==> src/rtl/fft_stage_controller.sv <==
// Sequencer for an in-place radix-2 DIT FFT: walks LOG2N stages, issuing one
// butterfly per cycle, with registered read, twiddle and write-back addresses.
// Optional feature: define FFT_CTRL_STALL_EN to add the stall_i input, which
// holds the butterfly sequence while asserted in the run state.
module fft_stage_controller #(
  parameter int unsigned LOG2N = 5,
  parameter int unsigned AW    = LOG2N
) (
  input  logic             clk_i,
  input  logic             rst_ni,
  input  logic             start_i,
`ifdef FFT_CTRL_STALL_EN
  input  logic             stall_i,
`endif
  output logic             busy_o,
  output logic             done_o,
  output logic             rd_en_o,
  output logic [AW-1:0]    rd_addr_a_o,
  output logic [AW-1:0]    rd_addr_b_o,
  output logic [LOG2N-2:0] tw_addr_o,
  output logic             wr_en_o,
  output logic [AW-1:0]    wr_addr_a_o,
  output logic [AW-1:0]    wr_addr_b_o
);

  localparam int unsigned KW = LOG2N - 1;
  localparam int unsigned SW = $clog2(LOG2N);
  localparam int unsigned TW = LOG2N - 1;
  localparam logic [KW-1:0] KLast = {KW{1'b1}};
  localparam logic [SW-1:0] SLast = SW'(LOG2N - 1);

  typedef enum logic [2:0] {StIdle, StRun, StGap, StFlush, StDone} state_e;

  state_e        state_q, state_d;
  logic [SW-1:0] s_q, s_d;
  logic [KW-1:0] k_q, k_d;
  logic          rd_en_q, rd_en_d;
  logic [AW-1:0] rd_addr_a_q, rd_addr_a_d, rd_addr_b_q, rd_addr_b_d;
  logic [TW-1:0] tw_addr_q, tw_addr_d;
  logic          wr_en_q;
  logic [AW-1:0] wr_addr_a_q, wr_addr_b_q;
  logic          busy_q, done_q;
  logic          stall;

`ifdef FFT_CTRL_STALL_EN
  assign stall = stall_i;
`else
  assign stall = 1'b0;
`endif

  // Next state and butterfly counters; k_q is advanced only once it has been issued.
  always_comb begin
    state_d = state_q;
    s_d     = s_q;
    k_d     = k_q;
    rd_en_d = 1'b0;
    case (state_q)
      StIdle: begin
        if (start_i) begin
          state_d = StRun;
          s_d     = '0;
          k_d     = '0;
          rd_en_d = 1'b1;
        end
      end
      StRun: begin
        if (rd_en_q && (k_q == KLast)) begin
          k_d     = '0;
          state_d = (s_q == SLast) ? StFlush : StGap;
        end else begin
          if (rd_en_q) k_d = k_q + KW'(1);
          rd_en_d = ~stall;
        end
      end
      StGap: begin
        state_d = StRun;
        s_d     = s_q + SW'(1);
        k_d     = '0;
        rd_en_d = 1'b1;
      end
      StFlush: state_d = StDone;
      StDone:  state_d = StIdle;
      default: state_d = StIdle;
    endcase
  end

  // Address generation for the butterfly about to be issued.
  always_comb begin
    logic [AW-1:0] kx, span, pos, grp, tw_full;
    kx          = AW'(k_d);
    span        = AW'(1) << s_d;
    pos         = kx & (span - AW'(1));
    grp         = kx >> s_d;
    rd_addr_a_d = (grp << (32'(s_d) + 32'd1)) | pos;
    rd_addr_b_d = rd_addr_a_d + span;
    tw_full     = pos << (KW - 32'(s_d));
    tw_addr_d   = TW'(tw_full);
  end

  // State, counters and registered outputs; write side trails the read side by one cycle.
  always_ff @(posedge clk_i or negedge rst_ni) begin
    if (!rst_ni) begin
      state_q     <= StIdle;
      s_q         <= '0;
      k_q         <= '0;
      rd_en_q     <= 1'b0;
      rd_addr_a_q <= '0;
      rd_addr_b_q <= '0;
      tw_addr_q   <= '0;
      wr_en_q     <= 1'b0;
      wr_addr_a_q <= '0;
      wr_addr_b_q <= '0;
      busy_q      <= 1'b0;
      done_q      <= 1'b0;
    end else begin
      state_q     <= state_d;
      s_q         <= s_d;
      k_q         <= k_d;
      rd_en_q     <= rd_en_d;
      // Addresses hold across gaps and stalls.
      if (rd_en_d) begin
        rd_addr_a_q <= rd_addr_a_d;
        rd_addr_b_q <= rd_addr_b_d;
        tw_addr_q   <= tw_addr_d;
      end
      wr_en_q     <= rd_en_q;
      wr_addr_a_q <= rd_addr_a_q;
      wr_addr_b_q <= rd_addr_b_q;
      busy_q      <= (state_d != StIdle);
      done_q      <= (state_d == StDone);
    end
  end

  assign busy_o      = busy_q;
  assign done_o      = done_q;
  assign rd_en_o     = rd_en_q;
  assign rd_addr_a_o = rd_addr_a_q;
  assign rd_addr_b_o = rd_addr_b_q;
  assign tw_addr_o   = tw_addr_q;
  assign wr_en_o     = wr_en_q;
  assign wr_addr_a_o = wr_addr_a_q;
  assign wr_addr_b_o = wr_addr_b_q;

endmodule

==> config.mk <==
export PLATFORM = asap7
export DESIGN_NAME = fft_stage_controller
export DESIGN_NICKNAME = d
export VERILOG_FILES = /design/src/rtl/fft_stage_controller.sv
export SDC_FILE = /design/constraint.sdc
export NUM_CORES = 1
export LEC_CHECK = 0
export BUFFER_PORTS_ARGS = -buffer_cell BUFx2_ASAP7_75t_R
export CAP_MARGIN = 20
export CORE_AREA = 1.2 1.2 8 8.2
export CORNER = TC
export DETAILED_ROUTE_END_ITERATION = 16
export DIE_AREA = 0 0 9.2 9.4
export GPL_ROUTABILITY_DRIVEN = 1
export PLACE_DENSITY = 0.9
export REMOVE_ABC_BUFFERS = 1
export SYNTH_ARGS = -nofsm -noshare
export SYNTH_HDL_FRONTEND = slang
export SYNTH_SLANG_ARGS = --single-unit
==> constraint.sdc <==
# times in ps, capacitances in fF
create_clock -name clk_i -period 1030 [get_ports clk_i]
set_clock_uncertainty 10 [all_clocks]
set_input_delay 154.5 -clock clk_i [delete_from_list [all_inputs] [get_ports clk_i]]
set_output_delay 154.5 -clock clk_i [all_outputs]
set_load 2 [all_outputs]
==> metrics.csv, run 1 <==
metric,value,unit
status,"complete, no violations",
place_hpwl,357,µm
htreeDepth,2,
grt_usage,7.02,%
synth_comb_area_leader,compound AO/OA/AOI/OAI gates,
finalSetupViolCount,0,
powerDensity,1870,nW/µm²
die_width,9.20,µm
power.total,59.5,µW
grt_overflow,0,
finalMaxSlewViolations,0,
grt_first_pass_wirelength,782,µm
diodes,0,
synthToLayoutAreaGrowth,19.7,%
fmax,2390,MHz
synthesis.instances,180,
avgSynthCellArea,0.148,µm²
io_pins,31,
cp_max_fo,18,
crit_required,1053,ps
wl_per_cell,1.54,µm
postLayoutCellArea,31.8,µm²
start_util,58.3,%
vias,1806,
cts_resized,0,
r2r_start,state_q[1]$_DFF_PN0_,
max-vdd-ir-drop,526,µV
critPathMaxStageDelay,98,ps
seq_area_frac_synth,52.8,%
rsz0062_at_grt,no,
placed_area,31.0,µm²
grt_pass1_vias,1716,
ys_warn_count,1,
power_leakage,26.3,nW
cp_slowest_cell,DFFASRHQNx1,
clk_latency,52,ps
synth_cell_types,34,
die_height,9.40,µm
end_kind,flip-flop,
cts_tree,built,
gp_congestion,0.488,
cts-root-buf,BUFx2,
synth_compound_area_share,21.4,%
post-route-min-period,419,ps
maxCapViolCount,0,
synth_fa_ha_area_share,0,%
crit_type,reg2reg,
grt_max_degree,38,
synth-seq-cells,37,
final_antenna_net_count,0,
max_slew_margin,49.6,%
synthXorXnorAreaFrac,1.81,%
cp-start-kind,flip-flop,
min_path_type,reg2reg,
worstPathCellList,"INVx1, OR3x1, OA21x2, INVx1, OA21x2, OA211x2, AOI22x1",
io_buffer_count,30,
final_net_count,248,
clkTransAtPathRegs,33,ps
rows,25,
syn-cell-area,26.6,µm²
die_area,86.5,µm²
startpoint,state_q[1]$_DFF_PN0_,
totalWireLength,455,µm
async_reset_ff_share,100,%
cts.sinks,37,
hold_buffers,0,
cts_inserted_buffers,5,
clockBufferDepth,2,
dr.pass1.iters,2,
drcViolationCount,0,
tightest_slew,161,ps
vias_per_cell,6.10,
finalHoldViolCount,0,
cp.arrival,441,ps
fp.coreArea,45.6,µm²
ys.flop_type,DFFASRHQNx1,
min_period_over_period,40.7,%
cts_setup_buffers,0,
first_iter_violations,49,
timing.hold.ws,37.9,ps
yosys.area_share.simple,13.3,%
drive_gt1_share,25.6,%
fin_util,69.9,%
min_from,rd_addr_a_o[0]$_DFFE_PN0P_,
tns,0,ps
[power by group]
group          leakage, nW  switching [mW]  internal (mW)
logic                 18.8         0.00191       0.000202
clock network         1.02          0.0137         0.0140
registers             6.49               0         0.0297
[cell type report]
cell class,count,area [µm²]
flip-flops and latches,37,14.0
repair buffers,30,2.19
well taps,50,1.46
inverters,44,1.98
tie cells,37,1.62
multi-input cells,90,9.71
fillers,260,13.7
clock buffers,8,0.846
[placed cells by master, fill, tap and decap left out, drive strengths merged, types with 4 or more instances in the layout]
cell	n
BUF	38
OAI21	4
DFFASRHQN	37
OR3	7
NAND2	11
OA21	8
NOR2	6
OA211	5
INV	44
AOI21	8
AOI22	5
AO21	11
TIEHI	37
[final timing paths]
| check | end | slack [ps] | depth (start not counted) |
|---|---|---|---|
| setup / recovery | rd_addr_b_o[2]$_DFFE_PN0P_ | 611 | 7 |
| max in group asynchronous | wr_addr_b_o[0]$_DFF_PN0_ | 858 | 1 |
| setup reg to reg | rd_addr_b_o[2]$_DFFE_PN0P_ | 611 | 7 |
| hold reg to reg | wr_addr_a_o[0]$_DFF_PN0_ | 38 | 1 |
| hold / removal | wr_addr_a_o[0]$_DFF_PN0_ | 38 | 1 |
| min in group asynchronous | s_q[1]$_DFF_PN0_ | 116 | 1 |
[registers in the layout (all words and copies together), names as in the netlist]
register / flops
rd_addr_a_o: 5
rd_addr_b_o: 5
wr_addr_a_o: 5
wr_addr_b_o: 5
k_q: 4
tw_addr_o: 4
s_q: 3
state_q: 2
busy_o: 1
done_o: 1
rd_en_o: 1
wr_en_o: 1
[through the flow]
step | std cells | setup slack (ps)
after floorplan | 208 | 609
after CTS | 296 | 611
after detailed placement | 288 | 568
after global placement | 288 | 572
after global routing | 296 | 596
final | 296 | 611
[routing by layer]
layer / vias to the layer above / track usage (%) / wire, µm
M2: 1028 / 14.2 / 164
M4: 17 / 2.64 / 39
M1: 672 / - / -
M7: - / 0 / 0
M3: 89 / 14.7 / 234
M6: 0 / 0 / 0
M5: 0 / 2.61 / 16
[critical path: cells and delay by family (launching register included)]
kind / cells / cell delay, ps
compound gates: 4 / 155
simple gates: 1 / 46
buf+inv: 2 / 86
flops: 1 / 98
[Yosys cell counts (all sizes together) (4+ instances only)]
library cell / number / share of area, %
AO21: 11 / 3.6
AOI21: 8 / 3.5
AOI22: 5 / 2.7
BUF: 8 / 3.1
DFFASRHQN: 37 / 53
INV: 44 / 7.5
NAND2: 11 / 3.8
NOR2: 6 / 2.0
OA21: 8 / 3.1
OA211: 5 / 2.2
OAI21: 4 / 1.8
OR3: 7 / 2.3
[logic make-up (layout without fill, tap and decap cells)]
family,Yosys count,after routing
AND/OR/NAND/NOR,38,38
flip-flops,37,37
AO/OA/AOI/OAI,49,49
other,1,37
XOR/XNOR,3,3
buffers and inverters,52,82
No activity file was read; power rests on OpenSTA's default activity.
==> run 2: changes to the inputs <==
CORE_AREA = 1.2 1.2 8.2 8.4   (was 1.2 1.2 8 8.2)
DIE_AREA = 0 0 9.4 9.6   (was 0 0 9.2 9.4)
PLACE_DENSITY = 0.86   (was 0.9)
clock period = 394 ps   (was 1030 ps; I/O delays follow)
==> run 2 against run 1 <==
Cell count is 3.0% higher. Critical endpoint unchanged. Non-clock buffer count increased by 7. Worst setup slack got worse by 580 ps. Power grew 140%. First-iteration DRC count is 53% higher.
==> metrics.csv, run 2 (synthesis gave the netlist of run 1 again) <==
metric,value,unit,change
status,"complete, no violations",,unchanged
first_iter_violations,75,,was 49
grt_pass1_vias,1710,,"was 1,716"
cp_top_family,compound AO/OA/AOI/OAI gates,,unchanged
critPathBufInv,1,,was 2
finalSetupViolCount,0,,unchanged
finalHoldViolCount,0,,unchanged
hold_buffers,0,,unchanged
die_height,9.60,µm,was 9.40 µm
tightest_slew,154,ps,was 161 ps
min_period_over_period,92.8,%,was 40.7%
dr.pass1.iters,3,,was 2
diodes,0,,unchanged
place_hpwl,363,µm,was 357 µm
rsz0062_at_grt,no,,unchanged
cp.arrival,388,ps,was 441 ps
clkTransAtPathRegs,37,ps,was 33 ps
cts-root-buf,BUFx2,,unchanged
max-vdd-ir-drop,1380,µV,was 526 µV
clockBufferDepth,2,,unchanged
clk_latency,53,ps,was 52 ps
grt_overflow,0,,unchanged
rows,26,,was 25
final_antenna_net_count,0,,unchanged
power.total,144,µW,was 59.5 µW
vias,1774,,"was 1,806"
cts_resized,0,,unchanged
gp_congestion,0.495,,was 0.488
cts_tree,built,,unchanged
vias_per_cell,5.82,,was 6.10
crit_required,417,ps,was 1053 ps
maxCapViolCount,0,,unchanged
power_leakage,27.5,nW,was 26.3 nW
cp_max_fo,9,,was 18
wl_m2,163,µm,was 164 µm
cts.sinks,37,,unchanged
min_path_type,in2async,,was reg2reg
wl_per_cell,1.50,µm,was 1.54 µm
post-route-min-period,366,ps,was 419 ps
fillers,263,,was 260
htreeDepth,2,,unchanged
die_area,90.2,µm²,was 86.5 µm²
critPathMaxStageDelay,98,ps,about the same
totalWireLength,457,µm,was 455 µm
crit_type,reg2reg,,unchanged
drcViolationCount,0,,unchanged
end_kind,flip-flop,,unchanged
die_width,9.40,µm,was 9.20 µm
fin_util,66.7,%,was 69.9%
cts_setup_buffers,0,,unchanged
io_pins,31,,unchanged
final_net_count,255,,was 248
tns,0,ps,unchanged
grt_first_pass_wirelength,782,µm,unchanged
layout.cells.most_common,INVx1,,unchanged
max_slew_margin,51.9,%,was 49.6%
cp-start-kind,flip-flop,,unchanged
drive_gt1_share,27.7,%,was 25.6%
powerDensity,4470,nW/µm²,was 1870 nW/µm²
finalMaxSlewViolations,0,,unchanged
io_buffer_count,30,,unchanged
mostFrequentLayoutCells,"INVx1, DFFASRHQNx1, TIEHIx1",,unchanged
start_util,54.8,%,was 58.3%
dr_wl_m4,45,µm,was 39 µm
fmax,2740,MHz,was 2390 MHz
wl_m3,232,µm,was 234 µm
fp.coreArea,48.5,µm²,was 45.6 µm²
grt_max_degree,38,,unchanged
cts_inserted_buffers,5,,unchanged
worstPathCellList,"NAND2x2, AO21x1, BUFx3, AO22x1, OR4x1, OA211x2, AOI22x1",,"was INVx1, OR3x1, OA21x2, INVx1, OA21x2, OA211x2, AOI22x1"
cp_slowest_cell,DFFASRHQNx1,,unchanged
synthToLayoutAreaGrowth,21.7,%,was 19.7%
grt_usage,6.83,%,was 7.02%
## run 2: cell types whose count changed in the layout (fill, tap and decap cells not counted)
| cell | before | now |
|---|---|---|
| INVx3 | 0 | 1 |
| BUFx8 | 0 | 1 |
| BUFx3 | 0 | 7 |
| BUFx2 | 36 | 35 |
| BUFx10 | 2 | 0 |
| INVx4 | 1 | 2 |
## run 2: final timing paths
kind                                       startpoint  cells after the start  slack (ps)                          to
max reg2reg                          done_o$_DFF_PN0_                      7          28  rd_addr_b_o[2]$_DFFE_PN0P_
min in group clk_i                            start_i                      4          35            busy_o$_DFF_PN0_
max                                  done_o$_DFF_PN0_                      7          28  rd_addr_b_o[2]$_DFFE_PN0P_
min reg2reg                rd_addr_a_o[0]$_DFFE_PN0P_                      1          40    wr_addr_a_o[0]$_DFF_PN0_
min                                            rst_ni                      1          18    wr_addr_a_o[0]$_DFF_PN0_
max in group asynchronous                      rst_ni                      1         322            s_q[1]$_DFF_PN0_
## run 2: per-stage QoR
stage	instances	hold slack [ps]	setup WS [ps]	cell area (µm²)
6_report	305	18.4	28.4	32.4
3_3_place_gp	297	41.5	40.0	31.7
2_1_floorplan	208	27.9	12.9	27.3
4_1_cts	305	20.9	31.2	32.4
5_1_grt	305	19.7	20.4	32.4
3_5_place_dp	297	43.2	33.9	31.7
## run 2: metal layers
layer | part of all wire, % | up-vias | GRT usage, %
M7 | 0 | - | 0
M3 | 51 | 114 | 14.2
M2 | 36 | 959 | 14.7
M4 | 9.8 | 15 | 2.04
M1 | - | 686 | -
M6 | 0 | 0 | 0
M5 | 3.5 | 0 | 2.32
## run 2: report_power, final
group,internal [mW],total (mW),switching [mW],leakage [nW]
Combinational,0.000530,0.00544,0.00489,20.2
Sequential,0.0775,0.0775,0,6.49
Clock,0.0237,0.0615,0.0378,0.759
## run 2: area by class of cell
cell class	instances	area, µm²	share of cell area [%]
tie cells	37	1.62	5.00
repair buffers	37	2.80	8.65
clock inverters	2	0.160	0.496
flip-flops and latches	37	14.0	43.4
well taps	52	1.52	4.69
clock buffers	6	0.539	1.67
inverters	44	1.98	6.13
multi-input cells	90	9.71	30.0
## run 2: worst register-to-register path, stage by stage (launching register included)
cell and delay [ps]:
DFFASRHQNx1 98, NAND2x2 27, AO21x1 31, BUFx3 26, AO22x1 54, OR4x1 45
OA211x2 40, AOI22x1 16
